==> config.mk <==
export PLATFORM = ihp-sg13g2
export DESIGN_NAME = uart_tx_buffer
export DESIGN_NICKNAME = d
export VERILOG_FILES = /design/src/rtl/uart_pkg.sv /design/src/rtl/uart_fifo.sv /design/src/rtl/uart_tx_buffer.sv
export SDC_FILE = /design/constraint.sdc
export NUM_CORES = 1
export LEC_CHECK = 0
export BUFFER_PORTS_ARGS = -buffer_cell sg13g2_buf_4
export CORE_MARGIN = 22
export CORE_UTILIZATION = 50
export CTS_CLUSTER_SIZE = 8
export DETAILED_ROUTE_END_ITERATION = 8
export PLACE_DENSITY = 0.8
export SLEW_MARGIN = 40
export SYNTH_ARGS = -nofsm -noshare
export SYNTH_HDL_FRONTEND = slang
export SYNTH_SLANG_ARGS = --single-unit
==> constraint.sdc <==
create_clock -name clk -period 3.3 [get_ports clk]
set_input_delay 0.165 -clock clk [delete_from_list [all_inputs] [get_ports clk]]
set_output_delay 0.165 -clock clk [all_outputs]
set_load 0.01 [all_outputs]
==> src/rtl/uart_pkg.sv <==
// Shared types and frame constants for the UART transmit buffer.
package uart_pkg;

  typedef enum logic [1:0] {
    TX_IDLE  = 2'd0,
    TX_START = 2'd1,
    TX_DATA  = 2'd2,
    TX_STOP  = 2'd3
  } tx_state_t;

  localparam int unsigned DATA_BITS  = 8;
  localparam int unsigned FRAME_BITS = 10;

endpackage

==> src/rtl/uart_fifo.sv <==
// Synchronous FIFO; the head entry is presented on dout whenever not empty.
module uart_fifo #(
  parameter int unsigned WIDTH = 8,
  parameter int unsigned DEPTH = 4
) (
  input  logic             clk,
  input  logic             rst_n,
  input  logic             push,
  input  logic             pop,
  input  logic [WIDTH-1:0] din,
  output logic [WIDTH-1:0] dout,
  output logic [DEPTH:0]   count,
  output logic             full,
  output logic             empty
);

  localparam int unsigned N = 1 << DEPTH;
  localparam logic [DEPTH:0] FULL_CNT = (DEPTH+1)'(N);

  logic [WIDTH-1:0] r_mem [N];
  logic [DEPTH-1:0] r_wr_ptr;
  logic [DEPTH-1:0] r_rd_ptr;
  logic [DEPTH:0]   r_count;
  logic             w_push_ok;
  logic             w_pop_ok;

  // Full/empty come from the pre-edge count, so a push while full is refused
  // even when a pop happens on the same edge.
  assign full      = (r_count == FULL_CNT);
  assign empty     = (r_count == '0);
  assign w_push_ok = push & ~full;
  assign w_pop_ok  = pop & ~empty;
  assign count     = r_count;
  assign dout      = r_mem[r_rd_ptr];

  always_ff @(posedge clk) begin
    if (w_push_ok) begin
      r_mem[r_wr_ptr] <= din;
    end
  end

  always_ff @(posedge clk or negedge rst_n) begin
    if (!rst_n) begin
      r_wr_ptr <= '0;
      r_rd_ptr <= '0;
      r_count  <= '0;
    end else begin
      if (w_push_ok) begin
        r_wr_ptr <= r_wr_ptr + 1'b1;
      end
      if (w_pop_ok) begin
        r_rd_ptr <= r_rd_ptr + 1'b1;
      end
      case ({w_push_ok, w_pop_ok})
        2'b10:   r_count <= r_count + 1'b1;
        2'b01:   r_count <= r_count - 1'b1;
        default: r_count <= r_count;
      endcase
    end
  end

endmodule

==> src/rtl/uart_tx_buffer.sv <==
// Byte-wide write port feeding a FIFO and an 8N1 serializer with a
// registered TX line.
module uart_tx_buffer #(
  parameter int unsigned CLK_DIV = 868,
  parameter int unsigned DEPTH   = 4
) (
  input  logic           clk,
  input  logic           reset_n,
  input  logic [31:0]    din,
  input  logic           we,
  input  logic           ovf_clr,
  output logic           txd,
  output logic           busy,
  output logic [DEPTH:0] fifo_count,
  output logic           fifo_full,
  output logic           overflow
);

  import uart_pkg::*;

  localparam int unsigned DIV_W = (CLK_DIV > 2) ? $clog2(CLK_DIV) : 1;
  localparam logic [DIV_W-1:0] DIV_LAST = DIV_W'(CLK_DIV - 1);
  localparam int unsigned BIT_W = $clog2(DATA_BITS);
  localparam logic [BIT_W-1:0] BIT_LAST = BIT_W'(DATA_BITS - 1);

  tx_state_t            r_state, w_state_n;
  logic [DIV_W-1:0]     r_div, w_div_n;
  logic [BIT_W-1:0]     r_bit, w_bit_n;
  logic [DATA_BITS-1:0] r_shift, w_shift_n;
  logic                 r_txd, w_txd_n;
  logic                 r_ovf;
  logic                 w_pop;
  logic                 w_empty;
  logic                 w_full;
  logic                 w_div_last;
  logic [DATA_BITS-1:0] w_head;
  logic [DEPTH:0]       w_count;
  logic                 w_din_unused;

  assign w_din_unused = ^din[31:8];

  uart_fifo #(
    .WIDTH (DATA_BITS),
    .DEPTH (DEPTH)
  ) u_fifo (
    .clk   (clk),
    .rst_n (reset_n),
    .push  (we),
    .pop   (w_pop),
    .din   (din[DATA_BITS-1:0]),
    .dout  (w_head),
    .count (w_count),
    .full  (w_full),
    .empty (w_empty)
  );

  assign w_div_last = (r_div == DIV_LAST);

  always_comb begin
    w_state_n = r_state;
    w_div_n   = r_div + 1'b1;
    w_bit_n   = r_bit;
    w_shift_n = r_shift;
    w_pop     = 1'b0;
    case (r_state)
      TX_IDLE: begin
        w_div_n = '0;
        if (!w_empty) begin
          w_pop     = 1'b1;
          w_shift_n = w_head;
          w_state_n = TX_START;
        end
      end
      TX_START: begin
        if (w_div_last) begin
          w_div_n   = '0;
          w_bit_n   = '0;
          w_state_n = TX_DATA;
        end
      end
      TX_DATA: begin
        if (w_div_last) begin
          w_div_n   = '0;
          w_shift_n = r_shift >> 1;
          if (r_bit == BIT_LAST) begin
            w_state_n = TX_STOP;
          end else begin
            w_bit_n = r_bit + 1'b1;
          end
        end
      end
      TX_STOP: begin
        if (w_div_last) begin
          w_div_n   = '0;
          w_state_n = TX_IDLE;
        end
      end
      default: begin
        w_div_n   = '0;
        w_state_n = TX_IDLE;
      end
    endcase
  end

  // Line level is decoded from the next state so txd changes on the same
  // edge as the state, keeping the output a pure flop.
  always_comb begin
    w_txd_n = 1'b1;
    case (w_state_n)
      TX_START: w_txd_n = 1'b0;
      TX_DATA:  w_txd_n = w_shift_n[0];
      default:  w_txd_n = 1'b1;
    endcase
  end

  always_ff @(posedge clk or negedge reset_n) begin
    if (!reset_n) begin
      r_state <= TX_IDLE;
      r_div   <= '0;
      r_bit   <= '0;
      r_shift <= '0;
      r_txd   <= 1'b1;
      r_ovf   <= 1'b0;
    end else begin
      r_state <= w_state_n;
      r_div   <= w_div_n;
      r_bit   <= w_bit_n;
      r_shift <= w_shift_n;
      r_txd   <= w_txd_n;
      if (we && w_full) begin
        r_ovf <= 1'b1;
      end else if (ovf_clr) begin
        r_ovf <= 1'b0;
      end
    end
  end

  assign txd        = r_txd;
  assign busy       = (r_state != TX_IDLE) | (w_count != '0);
  assign fifo_count = w_count;
  assign fifo_full  = w_full;
  assign overflow   = r_ovf;

endmodule

==> metrics.md <==
| Metric | Value |
|---|---|
| Final ANT Viol Nets | `0` |
| Unrepaired setup endpoints after global routing | `no` |
| Post-layout minimum cycle time | `about 1.8 ns` |
| Via count | `about 4.7k` |
| Lkg Pwr | `~860 nW` |
| Hold violation count in the final report | `0` |
| Antenna violations before repair | `0` |
| Sequential fraction of the synthesis area | `0.5592` |
| Worst VDD drop | `approximately 0.0052 V` |
| Ant. Diodes | `0` |
| CTS Sinks | `166` |
| Standard-cell rows | `44` |
| Worst Hold Class | `primary input to register` |
| DP HPWL | `about 16000 um` |
| Setup_tns | `0 ns` |
| Synth Flop Type | `dfrbpq_1` |
| CTS tree | `built` |
| Cts bufs inserted | `49` |
| Hold slack | `approximately 0.15 ns` |
| Max-cap viol count | `0` |
| Max Slew Vio Count | `0` |
| H-tree depth | `5` |
| Worst path depth | `6` |
| Clock-pin slew on the worst setup and hold paths | `0.03 ns` |
| WL final | `around 24000 um` |
| GPL Wtd Cong | `0.4753` |
| Count leader, synth | `dfrbpq_1` |
| Clk Latency, worst-skew pair | `0.37 ns` |
| Max FO, Critical Path | `8` |
| Vias/cell | `6.276` |
| Worst path slowest cell | `nor2b_1` |
| Cell Area, Synth | `0.01454 mm^2` |
| Top post-synthesis cells by count | `dfrbpq_1, mux2_1, mux4_1` |
| Slew headroom | `0.7289` |
| PwrDens | `about 430 mW/mm^2` |
| Core area | `about 0.028 mm^2` |
| CP cell instances | `nor4_2 > a21oi_2 > nand3_1 > nor2b_1 > buf_1 > mux2_1` |
| Yosys reg bits | `~170` |
| Post-synthesis cell type count | `40` |
| Worst Max-Slew Pin Slew | `approximately 0.68 ns` |
| Final core utilization | `0.5927` |
| Worst EP required | `approximately 3.5 ns` |
| Fmax | `between 500 and 600 MHz` |
| DRT iter0 DRCs | `256` |
| Port Buffers | `20` |
| Hold Crit Depth | `3` |
| Crit path buffers/inverters | `1` |
| Vias in the first global route | `~5.1k` |
| Initial Util | `0.5131` |
| Reg2reg path depth | `6` |
| CTS Root Cell | `buf_8` |
| Violated checks | `fanout limit` |
| Critical Path AT | `~2.1 ns` |
| Final Skew | `~0.011 ns` |
| I/O Pins | `45` |
| Global-route wire length before repair | `37030 um` |
| Final Power | `just over 0.007 W` |
| Syn Area/Cell | `25.92 um^2` |
| Die height | `214.5 um` |
| First-pass DRT Iterations | `4` |
| Tap cells | `0` |
| Fin nets | `just under 800` |
| Share of layout cells above drive strength 1 | `0.1088` |
| Final setup vio count | `0` |
| Mapped Cells | `approximately 560` |
| Critical path type | `register to register` |
| Die Area | `~0.046 mm^2` |
| Setup crit start kind | `register` |
| Setup repair bufs after CTS | `0` |
| Setup crit end kind | `register` |
| Synth warn | `1` |
| Routed len/inst | `around 32 um` |
| Pre-CTS setup slack | `1.490 ns` |
| Die width | `214.5 um` |
| CTS Buffer Depth | `3` |
| Critical path's top delay family | `simple AND/OR/NAND/NOR gates` |
| Largest area contributor in the synthesized netlist | `dfrbpq_1` |
| Max incr delay on CP | `~0.43 ns` |
| DRC viols | `0` |
| Grt total ovfl | `0` |
| Most area-consuming cells after synthesis | `dfrbpq_1, mux2_1, mux4_1` |
| Area Growth Syn to Fin | `15.51%` |
| Cts repair resizes | `0` |
| Run status | `complete, but fails checks` |
| Final worst slack | `roughly 1.5 ns` |
| Tcrit/Tclk final | `0.5584` |
| Max-fanout violation count | `1` |
| Area share of the largest cell type after synthesis | `0.5592` |
| GRT Total Usage | `0.07223` |
| Largest net degree at the start of global routing | `17` |
timing repair:
item,4_1_cts,5_1_grt
hold buffers,9,0
setup endpoints to repair,0,0
hold endpoints to repair,20,0
layer usage:
metal	track usage	wire, um
Metal3	0.1093	9994
Metal5	0	0
Metal2	0.1873	13180
Metal4	0.001568	769
report_power, final:
part	internal (W)	switching, W
combinational	0.000701	0.000363
sequential	0.00380	0.000313
clock	0.00144	0.000652
per-stage QoR:
step | cell area, um^2 | cells
2_1_floorplan | 15460 | 688
3_5_place_dp | 15110 | 690
4_1_cts | 16800 | 754
6_report | 16800 | 754
5_1_grt | 16800 | 754
3_3_place_gp | 15110 | 690
final timing paths:
kind                       slack [ns]             from             endpoint
min in group asynchronous        0.38          reset_n      u_fifo.count[2]
min                              0.15           din[4]  u_fifo.r_mem[10][4]
max reg2reg                      1.46  u_fifo.count[0]   u_fifo.r_mem[7][7]
max                              1.46  u_fifo.count[0]   u_fifo.r_mem[7][7]
min reg2reg                      0.29         r_div[0]             r_div[0]
max in group asynchronous        2.21          reset_n           r_shift[7]
tightest hold or removal path: stages:
cell    delay [ns]
buf_4         0.06
buf_1         0.13
mux2_1        0.14
cell usage in the layout (no fill, tap or decap), types with 2 or more instances in the layout:
master         instances
nand4_1                2
buf_1                 36
tiehi                128
xor2_1                 3
o21ai_1               14
nand3_1                3
a221oi_1               3
nand2b_1               5
dlygate4sd3_1          9
nor3_2                 3
mux2_1               129
a21oi_1               10
nor2b_1                4
or2_1                  2
nor3_1                 9
inv_1                 18
buf_16                16
buf_8                 33
mux4_1                40
nor2_2                 2
dfrbpq_1             166
and2_1                 7
and4_1                 2
a22oi_1                7
buf_4                 20
nor2_1                19
buf_2                  2
xnor2_1               17
nand2_1               34
state kept, by name (all words and copies together) (netlist names), 2 cells and up:
signal	count
r_bit	3
r_div	10
r_shift	8
r_state	2
u_fifo.count	5
u_fifo.r_mem	128
u_fifo.r_rd_ptr	4
u_fifo.r_wr_ptr	4
cell families (layout without fill, tap and decap cells):
group / after synthesis / in the layout / share of synthesized area
AOI/OAI and AO/OA: 36 / 36 / 0.02506
other: 1 / 128 / 0.0004991
buffers and inverters: 69 / 135 / 0.06825
muxes: 169 / 169 / 0.2658
DFF: 166 / 166 / 0.5592
and+or+nand+nor: 100 / 100 / 0.06126
xor gates and xnor gates: 20 / 20 / 0.01996
cell type report:
class	count	area [um^2]
Timing Repair Buffer	67	716.7
Clock inverter	6	32.66
Clock buffer	49	1504
Fill cell	1317	11540
Sequential cell	166	8132
Tie cell	128	929.0
Multi-Input combinational cell	325	5411
Inverter	13	72.58
Note: power is estimated with default switching activity, not from simulation.
